**src/rtl/student_ss_analog_seq.sv**
```systemverilog
// Break-before-make scan sequencer: walks the masked analog channels, opening every
// switch for a dead time before closing each one and handing it to the converter.
module student_ss_analog_seq #(
  parameter  int NUM_IO = 2,
  parameter  int CNT_W  = 8,
  localparam int CW     = (NUM_IO > 1) ? $clog2(NUM_IO) : 1
) (
  input  logic              clk,
  input  logic              reset,
  input  logic              start_i,
  input  logic              stop_i,
  input  logic              continuous_i,
  input  logic [NUM_IO-1:0] chan_mask_i,
  input  logic [CNT_W-1:0]  dead_cycles_i,
  input  logic [CNT_W-1:0]  settle_cycles_i,
  input  logic              conv_ack_i,
  output logic [NUM_IO-1:0] sw_en_o,
  output logic              conv_req_o,
  output logic [CW-1:0]     chan_o,
  output logic              busy_o,
  output logic              done_o
);

  typedef enum logic [1:0] {IDLE, DEAD, SETTLE, CONV} state_t;

  state_t            state, state_n;
  logic [NUM_IO-1:0] mask_q, mask_n;
  logic [CNT_W-1:0]  dead_q, dead_n, settle_q, settle_n, cnt, cnt_n;
  logic [CW-1:0]     chan_n;
  logic              done_n;
  logic              above_found;
  logic [CW-1:0]     above_idx;
  logic [NUM_IO-1:0] onehot_n;

  function automatic logic [CW-1:0] lowest_set(input logic [NUM_IO-1:0] m);
    lowest_set = '0;
    for (int i = NUM_IO - 1; i >= 0; i--)
      if (m[i]) lowest_set = CW'(i);
  endfunction

  // Lowest snapshot channel strictly above the current one; descending scan keeps the lowest hit.
  always_comb begin
    above_found = 1'b0;
    above_idx   = '0;
    for (int i = NUM_IO - 1; i >= 0; i--) begin
      if (mask_q[i] && (i > int'(chan_o))) begin
        above_found = 1'b1;
        above_idx   = CW'(i);
      end
    end
  end

  always_comb begin
    state_n  = state;
    cnt_n    = cnt;
    chan_n   = chan_o;
    mask_n   = mask_q;
    dead_n   = dead_q;
    settle_n = settle_q;
    done_n   = 1'b0;
    if (stop_i) begin
      state_n = IDLE;
    end else begin
      case (state)
        IDLE: begin
          if (start_i && (chan_mask_i != '0)) begin
            state_n  = DEAD;
            mask_n   = chan_mask_i;
            dead_n   = dead_cycles_i;
            settle_n = settle_cycles_i;
            chan_n   = lowest_set(chan_mask_i);
            cnt_n    = dead_cycles_i;
          end
        end
        DEAD: begin
          if (cnt == '0) begin
            state_n = SETTLE;
            cnt_n   = settle_q;
          end else begin
            cnt_n = cnt - CNT_W'(1);
          end
        end
        SETTLE: begin
          if (cnt == '0) state_n = CONV;
          else           cnt_n   = cnt - CNT_W'(1);
        end
        CONV: begin
          if (conv_ack_i) begin
            if (above_found) begin
              state_n = DEAD;
              chan_n  = above_idx;
              cnt_n   = dead_q;
            end else if (continuous_i) begin
              state_n = DEAD;
              chan_n  = lowest_set(mask_q);
              cnt_n   = dead_q;
            end else begin
              state_n = IDLE;
              done_n  = 1'b1;
            end
          end
        end
        default: state_n = IDLE;
      endcase
    end
  end

  assign onehot_n = NUM_IO'(1) << chan_n;

  // Outputs are decoded from the next state so the switch opens on the very edge that leaves CONV.
  always_ff @(posedge clk or posedge reset) begin
    if (reset) begin
      state      <= IDLE;
      cnt        <= '0;
      mask_q     <= '0;
      dead_q     <= '0;
      settle_q   <= '0;
      chan_o     <= '0;
      sw_en_o    <= '0;
      conv_req_o <= 1'b0;
      done_o     <= 1'b0;
    end else begin
      state      <= state_n;
      cnt        <= cnt_n;
      mask_q     <= mask_n;
      dead_q     <= dead_n;
      settle_q   <= settle_n;
      chan_o     <= chan_n;
      sw_en_o    <= ((state_n == SETTLE) || (state_n == CONV)) ? onehot_n : '0;
      conv_req_o <= (state_n == CONV);
      done_o     <= done_n;
    end
  end

  assign busy_o = (state != IDLE);

endmodule

```
**config.mk**
```make
export PLATFORM = ihp-sg13g2
export DESIGN_NAME = student_ss_analog_seq
export DESIGN_NICKNAME = d
export VERILOG_FILES = /design/src/rtl/student_ss_analog_seq.sv
export SDC_FILE = /design/constraint.sdc
export NUM_CORES = 1
export LEC_CHECK = 0
export ABC_CLOCK_PERIOD_IN_PS = 1570
export BUFFER_PORTS_ARGS = -buffer_cell sg13g2_buf_2
export CORE_ASPECT_RATIO = 1.25
export CORE_UTILIZATION = 57
export CTS_CLUSTER_SIZE = 7
export DETAILED_ROUTE_END_ITERATION = 10
export HOLD_SLACK_MARGIN = 0.06
export PLACE_DENSITY_LB_ADDON = 0.25
export SYNTH_ARGS = -nofsm -noshare
export SYNTH_HDL_FRONTEND = slang
export SYNTH_SLANG_ARGS = --single-unit
```
**constraint.sdc**
```tcl
create_clock -name clk -period 1.57 [get_ports clk]
set_input_delay 0.0785 -clock clk [delete_from_list [all_inputs] [get_ports clk]]
set_output_delay 0.0785 -clock clk [all_outputs]
set_load 0.05 [all_outputs]
```
==> flow_metrics.py, run 1 <==
metrics = {
    "status": {
        "status": "finished, final reports clean",
    },
    "worst_hold_path": {
        "holdCritPathClass": "in2reg",
        "holdCritStartpoint": "dead_cycles_i[7]",
        "min_path_cells": 2,
        "min_to": "dead_q[7]",
    },
    "grt": {
        "antenna_found_initial": 0,
        "grt_pass1_vias": 1551,
        "grt_max_degree": 9,
        "grt_usage": 0.0745,
        "grt_overflow": 0,
        "grt_pass1_wl_um": 9850,
    },
    "final_layout": {
        "final_core_util": 0.740,
        "synthToLayoutAreaGrowth_pct": 21.4,
        "fill_cells": 251,
        "nets": 269,
        "drive_gt1_frac": 0.172,
        "diodes": 0,
    },
    "clock_network": {
        "root_buffer": "buf_4",
        "path_clk_slew_ns": 0.04,
        "cts_buffer_depth": 2,
        "clkLatencyLatePin_ns": 0.22,
        "cts_sinks": 33,
        "cts_made_buffers": 9,
        "cts_tree": "built",
        "postCtsSetupRepairBufs": 0,
        "htreeDepth": 3,
    },
    "worst_setup_path": {
        "critPathMaxStageDelay_ns": 0.25,
        "critPathArrivalTime_ns": 1.41,
        "worstPathCellList": "buf_1 > and2_1 > nand3_1 > nand3_1 > buf_1 > o21ai_1 > o21ai_1",
        "start_kind": "flop",
        "r2r-start": "state[1]",
        "cp_max_fo": 8,
        "crit_path_end_kind": "flop",
        "slowest_stage": "dfrbpq_1",
        "cp-startpoint": "state[1]",
        "crit_required_ns": 1.65,
        "path_class": "reg2reg",
        "rr_endpoint": "cnt[6]",
        "worstRegToRegCells": 7,
        "worst-r2r-setup-slack_ns": 0.24,
    },
    "pwr": {
        "vdd_drop_max_mv": 4.05,
        "leakage_nw": 110,
        "total_power_mw": 2.29,
        "p_per_area_nw_per_um2": 579,
    },
    "die": {
        "row_count": 21,
        "core-area_um2": 5330,
        "die_h_um": 119,
        "ioPinCount": 30,
        "die_w_um": 103,
        "nWellTaps": 0,
        "floorplan.initialDensity": 0.610,
        "dieArea_um2": 12200,
    },
    "sta": {
        "setup_viol": 0,
        "rsz0062_at_grt": "no",
        "worst_pin_slew_ns": 0.299,
        "slew_headroom": 0.881,
        "hold_viol_final": 0,
        "drv_fanout": 0,
        "slew_violations": 0,
        "fin_skew_ns": 0.00719,
        "fin_ws_ns": 0.241,
        "clock.fmax_mhz": 752,
        "finalCritPeriodShare": 0.847,
        "period_needed_ns": 1.33,
        "tns_ns": 0,
    },
    "synth": {
        "synth_warnings": 1,
        "synth_nets": 204,
        "seq_area_frac_synth": 0.497,
        "syn_area_per_cell_um2": 18.1,
        "synth_most_common_cell": "dfrbpq_1",
        "yosysTopAreaCellShare": 0.497,
        "synth_area_leaders": "dfrbpq_1, mux2_1, o21ai_1, nor2_1, a21oi_1",
        "ys.flop_type": "dfrbpq_1",
        "synth-seq-cells": 33,
        "synth_top_area_cell": "dfrbpq_1",
        "synthCells": 180,
        "syn_area_um2": 3250,
        "yosysUniqueCellTypes": 31,
        "ys_top_cells_by_count": "dfrbpq_1, mux2_1, nor2_1",
    },
    "detailed_routing": {
        "dr_total_vias": 1590,
        "drt_first_pass_iters": 4,
        "drt_wl_total_um": 6080,
        "ant_nets": 0,
        "post_drt_wl_per_cell_um": 24.3,
        "first_iter_violations": 163,
        "drc": 0,
        "vias_per_cell": 6.36,
    },
    "flow_run": {
        "drv_cap": 0,
    },
    "placement": {
        "gp_congestion": 0.473,
        "port_buffers": 29,
        "place_ws_ns": 0.273,
        "dp_hpwl_um": 4640,
    },
}
metal layers:
metal	wire [um]	track usage
Metal2	3050	0.211
Metal3	2590	0.103
Metal4	435	0
Metal5	0	0
worst max path at each step:
stage,slack (ns),to
6_report,0.24,cnt[6]
3_5_place_dp,0.27,cnt[6]
2_1_floorplan,0.54,cnt[7]
5_1_grt,0.12,cnt[6]
3_3_place_gp,0.27,cnt[5]
4_1_cts,0.25,cnt[6]
critical path, delay by kind of cell, from the launching register on:
kind | cells | cell delay, ns
simple gates | 3 | 0.40
flops | 1 | 0.25
buf+inv | 2 | 0.38
compound gates | 2 | 0.16
registers in the layout, summed over array words and instances (netlist names):
signal	flops
dead_q	8
sw_en_o	2
mask_q	2
chan_o	1
state	2
settle_q	8
conv_req_o	1
cnt	8
done_o	1
per-stage QoR:
step / area [um^2] / hold slack [ns] / instances
final: 3950 / 0.0743 / 250
after global routing: 3950 / 0.0631 / 250
after CTS: 3880 / 0.0601 / 246
after detailed placement: 3480 / 0.254 / 216
after global placement: 3480 / 0.247 / 216
after floorplan: 3250 / 0.134 / 180
repair_timing:
action	CTS	global route
endpoints found under the hold margin	15	4
hold buffers	14	4
gates resized for setup	0	0
report_power, final:
group | switching, mW | total [mW] | internal [mW]
clock network | 0.202 | 0.425 | 0.223
logic | 0.198 | 0.403 | 0.205
registers | 0.0982 | 1.46 | 1.36
total | 0.498 | 2.29 | 1.79
cells by family (layout without fill, tap and decap cells):
| kind of cell | Yosys count | in the layout | synth area share |
|---|---|---|---|
| AOI/OAI and AO/OA | 44 | 44 | 0.140 |
| xor gates and xnor gates | 2 | 2 | 0.00893 |
| buffers and inverters | 21 | 91 | 0.0664 |
| DFF | 33 | 33 | 0.497 |
| muxes | 21 | 21 | 0.124 |
| and+or+nand+nor | 59 | 59 | 0.164 |
cells in the final DEF (no fill, tap or decap), types with 2 or more instances in the layout:
master         count
and2_1             3
buf_4              9
a21o_1             2
dfrbpq_1          33
nand3b_1           3
nand2_1            7
inv_1             18
xnor2_1            2
nor3_1             7
a21oi_1           13
nand2b_1           2
buf_2             30
nor2_1            17
o21ai_1           16
dlygate4sd3_1     18
a22oi_1            6
nor4_1             3
buf_1             16
a221oi_1           7
nand3_1            5
nor2b_1            5
mux2_1            19
layout make-up:
cell class	instances	area [um^2]	share of cell area
clock inverter	7	38.1	0.00966
multi-input combinational	126	1420	0.360
clock buffer	9	131	0.0331
timing repair buffer	64	682	0.173
sequential	33	1620	0.410
inverter	11	59.9	0.0152
No activity file was read; power rests on OpenSTA's default activity.
==> run 2: changes to the inputs <==
Settings changed: ABC_CLOCK_PERIOD_IN_PS 1570 to 1140, CORE_UTILIZATION 57 to 51.
Clock period 1.57 ns to 1.14 ns, I/O delays scaled along.
==> flow_metrics.py, run 2 (synthesis results as in run 1) <==
metrics = {
    "clock_network": {
        "cts_buffer_depth": 2,
        "cts_tree": "built",
        "path_clk_slew_ns": 0.04,
        "root_buffer": "buf_4",
        "cts_made_buffers": 9,
        "htreeDepth": 3,
        "clkLatencyLatePin_ns": 0.23,
        "cts_sinks": 33,
    },
    "grt": {
        "antenna_found_initial": 0,
        "grt_pass1_vias": 1734,
        "grt_overflow": 0,
        "grt_usage": 0.0701,
        "grt_max_degree": 9,
        "grt_pass1_wl_um": 10200,
    },
    "sta": {
        "period_needed_ns": 1.13,
        "worst_pin_slew_ns": 0.226,
        "hold_viol_final": 0,
        "fin_skew_ns": 0.00549,
        "slew_headroom": 0.910,
        "setup_viol": 0,
        "drv_fanout": 0,
        "slew_violations": 0,
        "fin_ws_ns": 0.00753,
        "finalCritPeriodShare": 0.993,
        "clock.fmax_mhz": 883,
    },
    "pwr": {
        "vdd_drop_max_mv": 15.6,
        "leakage_nw": 155,
        "p_per_area_nw_per_um2": 776,
    },
    "die": {
        "die_w_um": 106,
        "row_count": 23,
        "core-area_um2": 6180,
        "die_h_um": 124,
        "floorplan.initialDensity": 0.526,
        "ioPinCount": 30,
        "nWellTaps": 0,
        "dieArea_um2": 13200,
    },
    "worst_setup_path": {
        "slowest_stage": "dfrbpq_1",
        "worst-r2r-setup-slack_ns": 0.008,
        "crit_path_end_kind": "flop",
        "worstRegToRegCells": 7,
        "crit_required_ns": 1.25,
        "start_kind": "flop",
        "cp_top_family": "simple AND/OR/NAND/NOR gates",
        "worstPathCellList": "nor2_1 > nand3_1 > buf_4 > buf_1 > o21ai_1 > a21oi_1 > a21o_1",
        "critPathMaxStageDelay_ns": 0.22,
        "r2r-start": "cnt[4]",
        "critPathArrivalTime_ns": 1.24,
        "rr_endpoint": "cnt[0]",
        "path_class": "reg2reg",
        "cp_max_fo": 4,
        "cp_num_buf_inv": 2,
    },
    "final_layout": {
        "top_regs": "cnt (8), dead_q (8), settle_q (8)",
        "multi_input_area_um2": 1440,
        "nets": 290,
        "area.sequential_um2": 1620,
        "drive_gt1_frac": 0.188,
        "synthToLayoutAreaGrowth_pct": 28.0,
        "fill_cells": 298,
        "diodes": 0,
        "mostFrequentLayoutCell": "buf_2",
        "final_core_util": 0.674,
        "mostFrequentLayoutCells": "buf_2, dfrbpq_1, buf_1, dlygate4sd3_1, mux2_1",
    },
    "flow_run": {
        "drv_cap": 0,
    },
    "worst_hold_path": {
        "holdCritStartpoint": "start_i",
        "holdCritPathClass": "in2reg",
        "min_to": "chan_o",
        "min_path_cells": 3,
    },
    "detailed_routing": {
        "vias_per_cell": 6.09,
        "drt_wl_total_um": 6250,
        "post_drt_wl_per_cell_um": 23.1,
        "first_iter_violations": 126,
        "ant_nets": 0,
        "drc": 0,
        "drt_first_pass_iters": 4,
        "dr_total_vias": 1650,
    },
    "placement": {
        "gp_congestion": 0.486,
        "place_ws_ns": -0.0695,
        "port_buffers": 29,
        "dp_hpwl_um": 4650,
    },
    "status": {
        "status": "finished, final reports clean",
    },
}
==> run 2: final cells by class <==
cell class	instances	area share
clock buffers	9	0.0314
clock inverters	7	0.00915
inverters	11	0.0144
multi-input cells	126	0.346
flip-flops and latches	33	0.389
repair buffers	85	0.210
==> run 2: through the flow <==
step	hold slack [ns]	power [mW]	setup TNS [ns]	std cells	cell area [um^2]
CTS	0.142	3.22	0	269	4110
finish	0.150	3.23	0	271	4160
global route	0.142	3.39	-0.220	271	4160
global placement	0.229	2.55	-0.126	228	3570
detailed placement	0.222	2.57	-0.176	228	3570
floorplan	0.113	2.40	0	180	3250
==> run 2: worst max-delay path by stage <==
stage	end	cells after the start	start
final	cnt[0]	7	cnt[4]
after global routing	conv_req_o	7	cnt[4]
after CTS	sw_en_o[0]	5	cnt[5]
after detailed placement	sw_en_o[0]	5	cnt[5]
after global placement	sw_en_o[0]	5	cnt[5]
after floorplan	cnt[7]	7	cnt[5]
==> run 2: per-layer routing <==
metal	vias up	track usage	wire, um
Metal1	851	-	-
Metal3	54	0.113	2750
Metal4	0	0.000707	234
Metal5	-	0	0
Metal2	745	0.172	3260
==> run 2: where the power goes <==
group          total [mW]  internal (mW)  switching, mW
sequential           1.99           1.88          0.116
combinational       0.647          0.325          0.323
clock               0.592          0.307          0.285
==> run 2: worst reg2reg max path: cells and delay by family, from the launching register on <==
kind / cells / stage delay, ns
AND/OR/NAND/NOR: 2 / 0.34
AO/OA/AOI/OAI: 3 / 0.28
buffers and inverters: 2 / 0.19
flip-flops: 1 / 0.22
==> run 2: repair_timing <==
action                                  CTS  global route
resized for setup                         0             7
hold buffers                             21             0
endpoints found under the setup margin    4            21
pin swaps                                 1             1
setup buffers                             4             2
endpoints found under the hold margin    21             0
==> run 3: changes to the inputs <==
Settings changed: ABC_CLOCK_PERIOD_IN_PS 1140 to 1400, CORE_UTILIZATION 51 to 57, CTS_BUF_LIST set to sg13g2_buf_4 sg13g2_buf_8.
Clock period 1.14 ns to 1.4 ns, I/O delays scaled along.
==> flow_metrics.py, run 3 (synthesis results as in run 1) <==
metrics = {
    "die": {
        "floorplan.initialDensity": 0.610,
        "row_count": 21,
        "dieArea_um2": 12200,
        "core-area_um2": 5330,
        "die_w_um": 103,
        "die_h_um": 119,
        "ioPinCount": 30,
        "nWellTaps": 0,
    },
    "detailed_routing": {
        "drt_first_pass_iters": 4,
        "metal3_wirelength_um": 2640,
        "first_iter_violations": 112,
        "vias_per_cell": 6.38,
        "wl_metal2_um": 3110,
        "dr_total_vias": 1608,
        "drc": 0,
        "ant_nets": 0,
        "wl_metal4_um": 436,
        "drt_wl_total_um": 6190,
        "post_drt_wl_per_cell_um": 24.6,
    },
    "pwr": {
        "pwr-share-comb": 0.180,
        "p_per_area_nw_per_um2": 647,
        "vdd_drop_max_mv": 4.78,
        "p_switching_uw": 565,
        "leakage_nw": 113,
        "p_int_mw": 2.01,
        "clock_power_share": 0.184,
        "p_sw_frac": 0.219,
        "total_power_mw": 2.58,
        "p_seq_frac": 0.636,
    },
    "worst_setup_path": {
        "cp_max_fo": 8,
        "start_kind": "flop",
        "worstRegToRegCells": 5,
        "slowest_stage": "dlygate4sd3_1",
        "crit_required_ns": 1.51,
        "path_class": "reg2reg",
        "worstPathCellList": "buf_1 > buf_2 > nand2_1 > nor3_1 > dlygate4sd3_1",
        "critPathArrivalTime_ns": 1.40,
        "critPathMaxStageDelay_ns": 0.38,
        "crit_path_end_kind": "flop",
    },
    "final_layout": {
        "mostFrequentLayoutCells": "dfrbpq_1, buf_2, dlygate4sd3_1, mux2_1, inv_1",
        "top_regs": "cnt (8), dead_q (8), settle_q (8)",
        "nets": 271,
        "drive_gt1_frac": 0.175,
        "diodes": 0,
        "synthToLayoutAreaGrowth_pct": 22.6,
        "fin_cells": 252,
        "mostFrequentLayoutCell": "dfrbpq_1",
    },
    "placement": {
        "port_buffers": 29,
        "gp_congestion": 0.473,
        "dpl.cell_count": 216,
        "dp_hpwl_um": 4710,
    },
    "sta": {
        "worst_pin_slew_ns": 0.271,
        "hold_viol_final": 0,
        "rsz0062_at_grt": "no",
        "clock.fmax_mhz": 775,
        "tns_ns": 0,
        "slew_violations": 0,
        "fin_skew_ns": 0.00345,
        "slew_headroom": 0.892,
        "drv_fanout": 0,
        "finalCritPeriodShare": 0.922,
        "setup_viol": 0,
        "period_needed_ns": 1.29,
    },
    "clock_network": {
        "cts_tree": "built",
        "cts_sinks": 33,
        "cts_made_buffers": 9,
        "clkLatencyLatePin_ns": 0.22,
        "cts_buffer_depth": 2,
        "path_clk_slew_ns": 0.04,
        "htreeDepth": 3,
        "root_buffer": "buf_4",
    },
    "worst_hold_path": {
        "holdCritPathClass": "in2reg",
        "min_path_cells": 3,
    },
    "grt": {
        "grt_max_degree": 9,
        "grt_pass1_wl_um": 10100,
        "grt_pass1_vias": 1653,
        "antenna_found_initial": 0,
        "grt_overflow": 0,
        "grt_usage": 0.0751,
    },
    "flow_run": {
        "drv_cap": 0,
    },
    "status": {
        "status": "finished, final reports clean",
    },
}
==> run 3: final timing paths <==
| path | start | endpoint | slack [ns] |
|---|---|---|---|
| setup / recovery | state[0] | done_o | 0.11 |
| hold / removal | conv_ack_i | conv_req_o | 0.12 |
| setup reg to reg | state[0] | done_o | 0.11 |
| hold reg to reg | dead_q[5] | dead_q[5] | 0.32 |
| max in group asynchronous | reset | dead_q[6] | 0.92 |
| min in group asynchronous | reset | settle_q[5] | 0.19 |
==> run 3: critical path: cells and delay by family, from the launching register on <==
family                 cells  cell delay, ns
buffers and inverters      3            0.69
flip-flops                 1            0.26
AND/OR/NAND/NOR            2            0.23
==> run 3: per-stage QoR <==
stage / setup WS [ns] / utilization / hold slack [ns] / cell area (um^2)
final: 0.109 / 0.747 / 0.121 / 3990
after global routing: 0.00879 / 0.747 / 0.104 / 3990
after CTS: 0.0747 / 0.746 / 0.111 / 3980
after detailed placement: 0.125 / 0.653 / 0.246 / 3480
after global placement: 0.197 / 0.653 / 0.243 / 3480
after floorplan: 0.366 / - / 0.126 / 3250
==> run 3: final cells by class <==
| cell class | instances | area (um^2) |
|---|---|---|
| fillers | 234 | 1350 |
| clock buffers | 9 | 131 |
| inverters | 11 | 59.9 |
| multi-input cells | 126 | 1430 |
| repair buffers | 66 | 715 |
| flip-flops and latches | 33 | 1620 |
| clock inverters | 7 | 38.1 |
==> run 3: power groups by stage <==
stage / combinational (mW) / sequential, mW / clock (mW)
final: 0.464 / 1.64 / 0.473
after global routing: 0.511 / 1.66 / 0.531
after CTS: 0.457 / 1.64 / 0.484
after detailed placement: 0.422 / 1.65 / 0
after global placement: 0.407 / 1.64 / 0
after floorplan: 0.335 / 1.62 / 0
==> run 3: repair_timing <==
action,in CTS,in global routing
setup endpoints to repair,0,8
resized for setup,0,2
setup buffers,0,0
endpoints found under the hold margin,21,0
hold buffers,20,0
==> run 3: metal layers <==
metal   up-vias  global-route usage  share of wire
Metal1      809                   -              -
Metal2      735               0.197           0.50
Metal3       64               0.113           0.43
Metal4        0             0.00366          0.070
Metal5        -                   0              0
